===== src/rtl/latch_ctrl_pkg.sv =====
// latch_ctrl_pkg: write-sequencer state encoding and pulse-counter width
package latch_ctrl_pkg;
  typedef enum logic [1:0] {IDLE, SETUP, PULSE, HOLD} lw_state_t;
  localparam int CNT_W = 4;
endpackage


===== src/rtl/rr_arbiter.sv =====
// rr_arbiter: combinational round-robin picker; req+ptr in, first set bit at/after ptr out as one-hot grant and idx
module rr_arbiter #(
  parameter int N  = 4,
  parameter int IW = $clog2(N)
) (
  input  logic [N-1:0]  req,
  input  logic [IW-1:0] ptr,
  output logic [N-1:0]  grant,
  output logic [IW-1:0] idx
);
  always_comb begin
    grant = '0;
    idx = '0;
    for (int k = N - 1; k >= 0; k--)
      if (req[(int'(ptr) + k) % N]) idx = IW'((int'(ptr) + k) % N);
    grant[idx] = |req;
  end
endmodule


===== src/rtl/latch_wr_arbiter.sv =====
// latch_wr_arbiter: round-robin latch-bank write sequencer (setup/pulse/hold); in clk,rst_n,req,req_addr,req_data; out ack,busy,lat_d,lat_en
module latch_wr_arbiter
  import latch_ctrl_pkg::*;
#(
  parameter int NREQ      = 4,
  parameter int DW        = 8,
  parameter int AW        = 2,
  parameter int EN_CYCLES = 1
) (
  input  logic                 clk,
  input  logic                 rst_n,
  input  logic [NREQ-1:0]      req,
  input  logic [NREQ*AW-1:0]   req_addr,
  input  logic [NREQ*DW-1:0]   req_data,
  output logic [NREQ-1:0]      ack,
  output logic                 busy,
  output logic [DW-1:0]        lat_d,
  output logic [(2**AW)-1:0]   lat_en
);
  localparam int IW = $clog2(NREQ);
  localparam int NW = 2 ** AW;
  lw_state_t        state;
  logic [IW-1:0]    ptr;
  logic [IW-1:0]    gidx;
  logic [NREQ-1:0]  grant;
  logic [NREQ-1:0]  gnt_q;
  logic [AW-1:0]    addr_q;
  logic [CNT_W-1:0] cnt;
  rr_arbiter #(.N(NREQ), .IW(IW)) u_rr (
    .req   (req),
    .ptr   (ptr),
    .grant (grant),
    .idx   (gidx)
  );
  always_ff @(posedge clk or negedge rst_n)
    if (!rst_n) begin
      state  <= IDLE;
      ack    <= '0;
      busy   <= 1'b0;
      lat_d  <= '0;
      lat_en <= '0;
      ptr    <= '0;
      cnt    <= '0;
      gnt_q  <= '0;
      addr_q <= '0;
    end else
      case (state)
        IDLE:
          if (|req) begin
            state  <= SETUP;
            busy   <= 1'b1;
            gnt_q  <= grant;
            addr_q <= req_addr[gidx*AW +: AW];
            lat_d  <= req_data[gidx*DW +: DW];
            ptr    <= (gidx == IW'(NREQ - 1)) ? '0 : gidx + 1'b1;
          end
        SETUP: begin
          state  <= PULSE;
          cnt    <= CNT_W'(EN_CYCLES - 1);
          lat_en <= NW'(1) << addr_q;
        end
        PULSE:
          if (cnt == '0) begin
            state  <= HOLD;
            lat_en <= '0;
            ack    <= gnt_q;
          end else
            cnt <= cnt - 1'b1;
        HOLD: begin
          state <= IDLE;
          ack   <= '0;
          busy  <= 1'b0;
        end
        default: state <= IDLE;
      endcase
endmodule

===== config.mk =====
export PLATFORM = asap7
export DESIGN_NAME = latch_wr_arbiter
export DESIGN_NICKNAME = d
export VERILOG_FILES = /design/src/rtl/latch_ctrl_pkg.sv /design/src/rtl/rr_arbiter.sv /design/src/rtl/latch_wr_arbiter.sv
export SDC_FILE = /design/constraint.sdc
export NUM_CORES = 1
export LEC_CHECK = 0
export ABC_AREA = 1
export BUFFER_PORTS_ARGS = -buffer_cell BUFx2_ASAP7_75t_R
export CORE_MARGIN = 1.5
export CORE_UTILIZATION = 56
export CORNER = TC
export CTS_BUF_LIST = BUFx4_ASAP7_75t_R
export DETAILED_ROUTE_END_ITERATION = 7
export GPL_ROUTABILITY_DRIVEN = 0
export PLACE_DENSITY = 0.93
export SYNTH_ARGS = -nofsm -noshare
export SYNTH_HDL_FRONTEND = slang
export SYNTH_SLANG_ARGS = --single-unit

===== constraint.sdc =====
# times in ps, capacitances in fF
create_clock -name clk -period 370 [get_ports clk]
set_clock_uncertainty 10 [all_clocks]
set_input_delay 55.5 -clock clk [delete_from_list [all_inputs] [get_ports clk]]
set_output_delay 55.5 -clock clk [all_outputs]
set_load 10 [all_outputs]

==> out/results.ini, run 1 <==
[status]
outcome = completed

[synth]
syn_inst = 258
yosysTopAreaCell = DFFASRHQNx1
synth-seq-cells = 31
synth_area_um2 = 31.8
syn_area_per_cell_um2 = 0.123
synthTopCellsByArea = DFFASRHQNx1 (37%), NAND2x1 (7.4%), OAI21x1 (7.3%)
ys_dominant_reg_cell = DFFASRHQNx1
async_flop_share_pct = 100
yosys_warnings = 1
yosysTopAreaCellShare_pct = 37.0
seq_area_frac_synth_pct = 37.0
yosysUniqueCellTypes = 28

[detailed_routing]
drtIter0Drc = 57
drc = 0
first_pass_iters = 4
totalWireLength_um = 649
ant_nets = 0
wl_per_cell_um = 1.58
vias = 2402
drt-vias-per-instance = 5.86

[worst_setup_path]
r2r_slack_ps = 18
critPathTopFamily = simple AND/OR/NAND/NOR gates
path_class = flop to flop
required_ps = 397
critPathLaunch = ptr[0]
r2r.worst_path.cells = 12
cp-end-kind = flop
timing.rr.start = ptr[0]
rr_endpoint = addr_q[0]
path_buf_inv = 2
worstSetupEndpoint = addr_q[0]
startpoint_type = flop
cp_num_cells = 12
crit_chain = BUFx3 > NAND2x1 > AOI21x1 > NOR2x2 > OAI21x1 > AND2x2 > OAI21x1 > BUFx6f > NAND2x2 > OAI21x1 > NOR2x1 > AOI21x1
max_stage_delay_ps = 57
cpMostUsedCell = OAI21x1
cp.arrival_ps = 378
slowest_stage = DFFASRHQNx1
crit_fanout = 20

[placed_design]
dpl.hpwl_um = 524
placedCellCount = 401
io_buffers = 62

[cts]
cts_root_buf = BUFx4
clock_sinks = 31
htreeDepth = 2
insertion_delay_ps = 54
postCtsResizedCells = 0
cts_made_buffers = 5
path_clk_slew_ps = 20
cts.path.max_buffers = 2
cts_tree = done

[final_layout]
fillerInstances = 288
nets = 401
drive_above_1_share_pct = 30.3
insertedDiodeCount = 0
area.growth.synth_to_final_pct = 24.3
fin_cells = 410

[timing]
rsz0062_at_grt = false
fin_crit_ps = 352
finalHoldViolCount = 0
setup_violations = 0
fin_setup_tns_ps = 0
worstMarginPinSlew_ps = 137
timing.final.crit_share_pct = 95.0
slew_headroom_pct = 57.1
timing.fmax_mhz = 2840
drv_slew = 0

[grt]
grt_pass1_wl_mm = 1.10
grt_pass1_vias = 2394
grt_start_max_net_pins = 32
overflow = 0
grt_usage_pct = 7.51

[pwr]
power.leakage_nw = 26.0
powerDensity_mw_per_mm2 = 23400
peakVddDrop_uv = 6340

[floorplan]
start_util_pct = 58.1
pin_count = 63
die_h_um = 10.5
core_um2 = 54.7
num_rows = 27
die-area_um2 = 111
die_w_um = 10.5

[hold_path]
hp-class = input port to asynchronous set/reset pin

[run]
max-cap-violations = 0

[final cells by class]
cell class                 instances  area, µm²  area share (%)
clock inverter                     2      0.117           0.295
multi-input combinational        164       16.5            41.8
inverter                          53       2.41            6.09
tie                               31       1.36            3.43
timing repair buffer              69       5.19            13.1
clock buffer                       6      0.612            1.55
tap                               54       1.57            3.98
sequential                        31       11.8            29.7
[metrics by stage]
step                      setup slack (ps)  power, W  area, µm²  utilization [%]  hold WS (ps)
after detailed placement              11.3  0.000857       38.7             70.7          46.6
final                                 18.5  0.000925       39.5             72.2          10.1
after CTS                             11.2  0.000921       39.4             72.1          12.9
after floorplan                       51.4  0.000790       33.1                -          24.3
after global placement                19.9  0.000846       38.7             70.7          46.0
after global routing                  6.25  0.000965       39.5             72.2          13.1
[cell usage after synthesis (2+ instances only)]
library cell / n
BUFx2: 4
INVx1: 51
NOR2x2: 2
BUFx4f: 2
NAND2x1: 27
AND3x1: 15
AO32x1: 7
DFFASRHQNx1: 31
AO21x1: 18
OAI21x1: 20
OR4x1: 2
NOR2x1: 24
NAND2x2: 8
BUFx6f: 2
AOI21x1: 16
AND2x2: 17
[per-layer routing]
metal  part of all wire [%]  routed length [µm]  up-vias  track usage, %
M7                        0                   0        -               0
M6                        0                   0        0               0
M5                      3.7                  24        0            2.27
M4                       16                 103       29            4.82
M3                       47                 307      188            14.4
M2                       33                 214     1214            15.3
M1                        -                   -      971               -
[timing repair]
| action | CTS | global route |
|---|---|---|
| hold buffers | 0 | 0 |
| setup buffers | 0 | 0 |
| endpoints found under the setup margin | 0 | 6 |
[report_power, final]
group | internal [W] | total (W) | switching (W)
logic | 0.000235 | 0.000686 | 0.000451
registers | 0.000151 | 0.000175 | 0.0000245
clock network | 0.0000305 | 0.0000644 | 0.0000339
[how the worst min path moves through the flow]
stage / start / end / slack (ps) / depth (start not counted)
2_1_floorplan: rst_n / ack[0] / 24 / 0
3_5_place_dp: lat_en[3] / lat_en[3] / 47 / 1
3_3_place_gp: lat_en[1] / lat_en[1] / 46 / 1
5_1_grt: rst_n / gnt_q[3] / 13 / 1
6_report: rst_n / gnt_q[2] / 10 / 1
4_1_cts: rst_n / gnt_q[2] / 13 / 1
[cells in the final DEF, fill, tap and decap left out, types with 7 or more instances in the layout]
cell and n:
NAND2x2 8, NAND2x1 28, BUFx2 62, AND3x1 15
NOR2x1 24, DFFASRHQNx1 31, AO21x1 18, TIEHIx1 31
AO32x1 7, AOI21x1 16, OAI21x1 20, AND2x2 17
INVx1 51
[state kept, by name, summed over array words and instances (netlist names)]
| signal | count |
|---|---|
| ack | 4 |
| gnt_q | 4 |
| lat_en | 4 |
| cnt | 4 |
| busy | 1 |
| addr_q | 2 |
| state | 2 |
| lat_d | 8 |
| ptr | 2 |
[cell families after synthesis]
kind of cell / synth area share, %
flip-flops: 37.0
AO/OA/AOI/OAI: 21.5
buffers and inverters: 11.2
XOR/XNOR: 1.10
other: 0.138
AND/OR/NAND/NOR: 29.1
Power figures use the tool's default switching activity.
==> run 2, diff against run 1 <==
Settings changed: REMOVE_ABC_BUFFERS set to 1, SKIP_LAST_GASP set to 1.
==> out/results.ini, run 2 (synthesis gave the netlist of run 1 again) <==
[floorplan]
start_util_pct = 58.1  ; unchanged
die_h_um = 10.5  ; unchanged
num_rows = 27  ; unchanged
pin_count = 63  ; unchanged
core_um2 = 54.7  ; unchanged
die-area_um2 = 111  ; unchanged
die_w_um = 10.5  ; unchanged

[worst_setup_path]
required_ps = 397  ; about the same
slowest_stage = DFFASRHQNx1
crit_fanout = 20  ; unchanged
path_buf_inv = 4  ; +2
startpoint_type = flop
max_stage_delay_ps = 57  ; about the same
cpMostUsedCell = NAND2x2
crit_chain = BUFx3 > INVx6 > NAND2x2 > NAND2x2 > NAND2x2 > AND2x4 > NOR2x1 > INVx1 > OAI21x1 > BUFx6f > NAND2x2 > OAI21x1 > NOR2x1 > AOI21x1
cp.arrival_ps = 385  ; +7 ps
critPathTopFamily = simple AND/OR/NAND/NOR gates
path_class = flop to flop
cp-end-kind = flop

[timing]
fin_ws_ps = 11.7  ; -6.83 ps
rsz0062_at_grt = false
slew_headroom_pct = 57.4  ; +0.31 points
timing.fmax_mhz = 2790  ; -1.9%
drv_slew = 0  ; unchanged
worstMarginPinSlew_ps = 136  ; -1.00 ps
setup_violations = 0  ; unchanged
hold_slack_ps = 10.2  ; +0.180 ps
timing.final.crit_share_pct = 96.8  ; +1.8 points
finalHoldViolCount = 0  ; unchanged
fin_crit_ps = 358  ; +6.83 ps

[detailed_routing]
first_pass_iters = 3  ; -1
top_layer = M5
wl_per_cell_um = 1.55  ; -2.2%
ant_nets = 0  ; unchanged
routed-wl-m4_um = 102  ; -0.97%
drtIter0Drc = 15  ; -74%
wl_m2_um = 209  ; -2.3%
drc = 0  ; unchanged
drt-vias-per-instance = 5.93  ; +1.3%
vias = 2439  ; +1.5%
routed-wl-m3_um = 301  ; -2.0%
totalWireLength_um = 636  ; -2.0%

[cts]
cts_made_buffers = 5  ; unchanged
clock_sinks = 31  ; unchanged
htreeDepth = 2  ; unchanged
cts_root_buf = BUFx4
path_clk_slew_ps = 20  ; about the same
insertion_delay_ps = 54  ; about the same
cts.path.max_buffers = 2  ; unchanged
cts_tree = done

[grt]
grt_start_max_net_pins = 32  ; unchanged
grt_usage_pct = 6.98  ; -0.53 points
overflow = 0  ; unchanged
grt_pass1_wl_mm = 1.03  ; -5.9%
grt_pass1_vias = 2409  ; +0.63%

[placed_design]
pre_cts_ws_ps = 8.31  ; -2.94 ps
dpl.hpwl_um = 497  ; -5.3%
io_buffers = 62  ; unchanged
placed_area_um2 = 38.6  ; -0.30%

[final_layout]
insertedDiodeCount = 0  ; unchanged
postLayoutCoreUtil_pct = 72.5  ; +0.27 points
area.growth.synth_to_final_pct = 24.8
final-seq-area_um2 = 11.8  ; unchanged
fillerInstances = 280  ; -2.8%
regMostFlops = lat_d
largest_reg_flops = 8  ; unchanged
drive_above_1_share_pct = 30.5  ; +0.20 points
final_common_cell = BUFx2
multi_input_area_um2 = 16.5  ; unchanged
most-common-layout-cells = BUFx2 (62), INVx1 (51), DFFASRHQNx1 (31), TIEHIx1 (31), NAND2x1 (28)
nets = 402  ; +0.25%
fin_area_um2 = 39.7  ; +0.37%

[pwr]
power.leakage_nw = 26.2  ; +0.82%
peakVddDrop_uv = 6060  ; -4.4%
powerDensity_mw_per_mm2 = 23400  ; +0.15%

[run]
max-cap-violations = 0  ; unchanged

[hold_path]
hp-class = input port to asynchronous set/reset pin

[status]
outcome = completed

run 2: cell types whose count changed in the layout (fill, tap and decap cells not counted), sizes merged:
cell and delta:
BUF +1
run 2: path summary, 6_finish.rpt:
path	to	start	depth (start not counted)	slack (ps)
setup / recovery	addr_q[0]	ptr[0]	14	12
hold / removal	cnt[1]	rst_n	1	10
setup reg to reg	addr_q[0]	ptr[0]	14	12
hold reg to reg	lat_en[1]	lat_en[1]	1	47
max in group asynchronous	lat_d[0]	rst_n	1	309
min in group clk	lat_d[3]	req_data[11]	4	26
run 2: report_power, final:
part	internal (W)	total (W)	switching [W]
clock	0.0000305	0.0000646	0.0000342
combinational	0.000238	0.000693	0.000454
sequential	0.000151	0.000173	0.0000221
total	0.000420	0.000930	0.000511
run 2: routing by layer:
| layer | vias to the layer above | track usage (%) |
|---|---|---|
| M5 | 0 | 1.89 |
| M7 | - | 0 |
| M4 | 28 | 5.55 |
| M3 | 154 | 13.4 |
| M2 | 1285 | 13.5 |
| M6 | 0 | 0 |
| M1 | 972 | - |
run 2: cell type report:
type,instances,share of cell area (%)
clock buffer,6,1.54
sequential,31,29.6
tie,31,3.42
tap,54,3.97
inverter,53,6.06
clock inverter,2,0.294
multi-input combinational,164,41.6
timing repair buffer,70,13.5
run 2: worst register-to-register path, stage delays in order, from the launching register on:
cell and delay, ps:
DFFASRHQNx1 57, BUFx3 36, INVx6 23, NAND2x2 16
NAND2x2 15, NAND2x2 17, AND2x4 27, NOR2x1 15
INVx1 14, OAI21x1 11, BUFx6f 29, NAND2x2 29
OAI21x1 17, NOR2x1 14, AOI21x1 12
run 2: stage by stage:
step	std cells	TNS [ps]	total power, W
floorplan	278	-629	0.000741
global placement	399	0	0.000843
CTS	407	0	0.000916
detailed placement	399	0	0.000852
global route	411	0	0.000967
finish	411	0	0.000930
run 2: timing repair:
item,4_1_cts,5_1_grt
setup buffers,0,3
gates resized for setup,0,0
hold buffers,0,0
setup endpoints to repair,0,9
==> run 3, diff against run 2 <==
Clock period 370 ps to 351 ps, I/O delays scaled along.
==> out/results.ini, run 3 (synthesis gave the netlist of run 1 again) <==
[status]
outcome = completed

[detailed_routing]
vias = 2530  ; +3.7%
drtIter0Drc = 25  ; +10
wl_per_cell_um = 1.61  ; +4.2%
drc = 0  ; unchanged
routed-wl-m4_um = 119  ; +17%
routed-wl-m3_um = 333  ; +11%
first_pass_iters = 2  ; -1
drt-vias-per-instance = 6.02  ; +1.5%
wl_m2_um = 201  ; -3.8%
totalWireLength_um = 677  ; +6.4%
ant_nets = 0  ; unchanged

[timing]
fin_crit_ps = 340  ; -17.8 ps
slew_headroom_pct = 56.2  ; -1.2 points
finalHoldViolCount = 0  ; unchanged
drv_slew = 0  ; unchanged
fin_setup_tns_ps = 0  ; unchanged
timing.fmax_mhz = 2940  ; +5.2%
timing.final.crit_share_pct = 97.0  ; +0.16 points
setup_violations = 0  ; unchanged
worstMarginPinSlew_ps = 140  ; +3.83 ps

[worst_setup_path]
cp-end-kind = flop
max_stage_delay_ps = 62  ; +5 ps
path_class = flop to flop
cpMostUsedCell = OAI21x1
timing.rr.start = ptr[0]
r2r_slack_ps = 11  ; about the same
critPathTopFamily = simple AND/OR/NAND/NOR gates
startpoint_type = flop
slowest_stage = DFFASRHQNx1
crit_fanout = 10  ; -50%
required_ps = 378  ; -19 ps
rr_endpoint = addr_q[0]
r2r.worst_path.cells = 12  ; -2
path_buf_inv = 2  ; -2
cp.arrival_ps = 367  ; -18 ps
crit_chain = BUFx6f > NAND2x1 > AOI21x1 > NOR2x2 > OAI21x1 > AND2x2 > OAI21x1 > BUFx6f > NAND2x2 > OAI21x1 > NOR2x1 > AOI21x1

[final_layout]
fillerInstances = 263  ; -6.1%
drive_above_1_share_pct = 32.2  ; +1.7 points
area.growth.synth_to_final_pct = 27.9
regMostFlops = lat_d
fin_area_um2 = 40.7  ; +2.5%
insertedDiodeCount = 0  ; unchanged
final_common_cell = BUFx2
largest_reg_flops = 8  ; unchanged
fin_cells = 420  ; +2.2%
nets = 411  ; +2.2%
most-common-layout-cells = BUFx2 (62), INVx1 (51), DFFASRHQNx1 (31), TIEHIx1 (31), NAND2x1 (28)

[placed_design]
placedCellCount = 400  ; +0.25%
placed_area_um2 = 38.8  ; +0.53%
io_buffers = 62  ; unchanged
dpl.hpwl_um = 517  ; +4.0%

[floorplan]
die_h_um = 10.5  ; unchanged
pin_count = 63  ; unchanged
core_um2 = 54.7  ; unchanged
start_util_pct = 58.1  ; unchanged
die_w_um = 10.5  ; unchanged
die-area_um2 = 111  ; unchanged
num_rows = 27  ; unchanged

[pwr]
netSwitchingFraction_pct = 52.9  ; -2.0 points
finalPower_w = 0.00106  ; +14%
power.leakage_nw = 27.5  ; +5.0%
p_switching_w = 0.000561  ; +9.9%
p_int_w = 0.000500  ; +19%
peakVddDrop_uv = 6660  ; +9.9%
pwr-share-comb_pct = 76.1  ; +1.6 points
pwr-share-seq_pct = 17.4  ; -1.2 points
clockPowerShare_pct = 6.4  ; -0.5 points
powerDensity_mw_per_mm2 = 26100  ; +11%

[cts]
insertion_delay_ps = 54  ; about the same
htreeDepth = 2  ; unchanged
hold_buffers = 0  ; unchanged
clock_sinks = 31  ; unchanged
cts_root_buf = BUFx4
cts_tree = done
cts_made_buffers = 5  ; unchanged
path_clk_slew_ps = 21  ; about the same
cts.path.max_buffers = 2  ; unchanged

[hold_path]
hp-class = input port to asynchronous set/reset pin

[run]
max-cap-violations = 0  ; unchanged

[grt]
grt_usage_pct = 7.29  ; +0.32 points
grt_start_max_net_pins = 32  ; unchanged
grt_pass1_vias = 2423  ; +0.58%
grt_pass1_wl_mm = 1.07  ; +3.4%
overflow = 0  ; unchanged

run 3: how the worst max path moves through the flow:
stage | from | to | slack, ps | cells past startpoint
3_3_place_gp | ptr[0] | gnt_q[0] | 7 | 11
3_5_place_dp | ptr[0] | lat_d[1] | -3 | 12
2_1_floorplan | ptr[0] | addr_q[0] | -67 | 10
4_1_cts | ptr[0] | addr_q[0] | 6 | 14
6_report | ptr[0] | addr_q[0] | 11 | 12
5_1_grt | ptr[0] | lat_d[4] | -0.7 | 12
run 3: power by group through the flow:
stage	sequential (W)	clock (W)	combinational [W]
6_report	0.000185	0.0000682	0.000808
5_1_grt	0.000187	0.0000716	0.000838
3_3_place_gp	0.000186	0	0.000708
4_1_cts	0.000185	0.0000676	0.000728
3_5_place_dp	0.000187	0	0.000719
2_1_floorplan	0.000193	0	0.000588
run 3: layout make-up:
class / count / area, µm² / area share (%)
Clock buffer: 6 / 0.612 / 1.51
Timing Repair Buffer: 79 / 6.33 / 15.6
Tap cell: 54 / 1.57 / 3.87
Tie cell: 31 / 1.36 / 3.33
Clock inverter: 2 / 0.117 / 0.287
Sequential cell: 31 / 11.8 / 28.9
Multi-Input combinational cell: 164 / 16.5 / 40.6
Inverter: 53 / 2.41 / 5.92
run 3: worst register-to-register path: stages, from the launching register on:
cell and delay [ps]:
DFFASRHQNx1 62, BUFx6f 30, NAND2x1 27, AOI21x1 22, NOR2x2 19, OAI21x1 19, AND2x2 26, OAI21x1 20
BUFx6f 27, NAND2x2 20, OAI21x1 17, NOR2x1 13, AOI21x1 12
run 3: layer usage:
layer	share of wire [%]	GRT usage [%]	vias to the layer above
M7	0	0	-
M6	0	0	0
M5	3.4	1.93	0
M4	18	5.55	30
M3	49	14.6	191
M2	30	13.6	1320
M1	-	-	989
run 3: what timing repair did:
item / 4_1_cts / 5_1_grt
gates resized for setup: 0 / 2
pin swaps: 1 / 2
setup buffers: 0 / 10
setup endpoints to repair: 6 / 11
gates cloned: 1 / 1
run 3: metrics by stage:
stage | utilization [%] | worst slack, ps | hold slack (ps)
2_1_floorplan | - | -67.1 | 21.5
3_3_place_gp | 70.9 | 6.59 | 46.1
4_1_cts | 72.4 | 6.38 | 10.5
6_report | 74.3 | 10.5 | 6.37
5_1_grt | 74.3 | -0.734 | 9.87
3_5_place_dp | 70.9 | -3.45 | 46.6
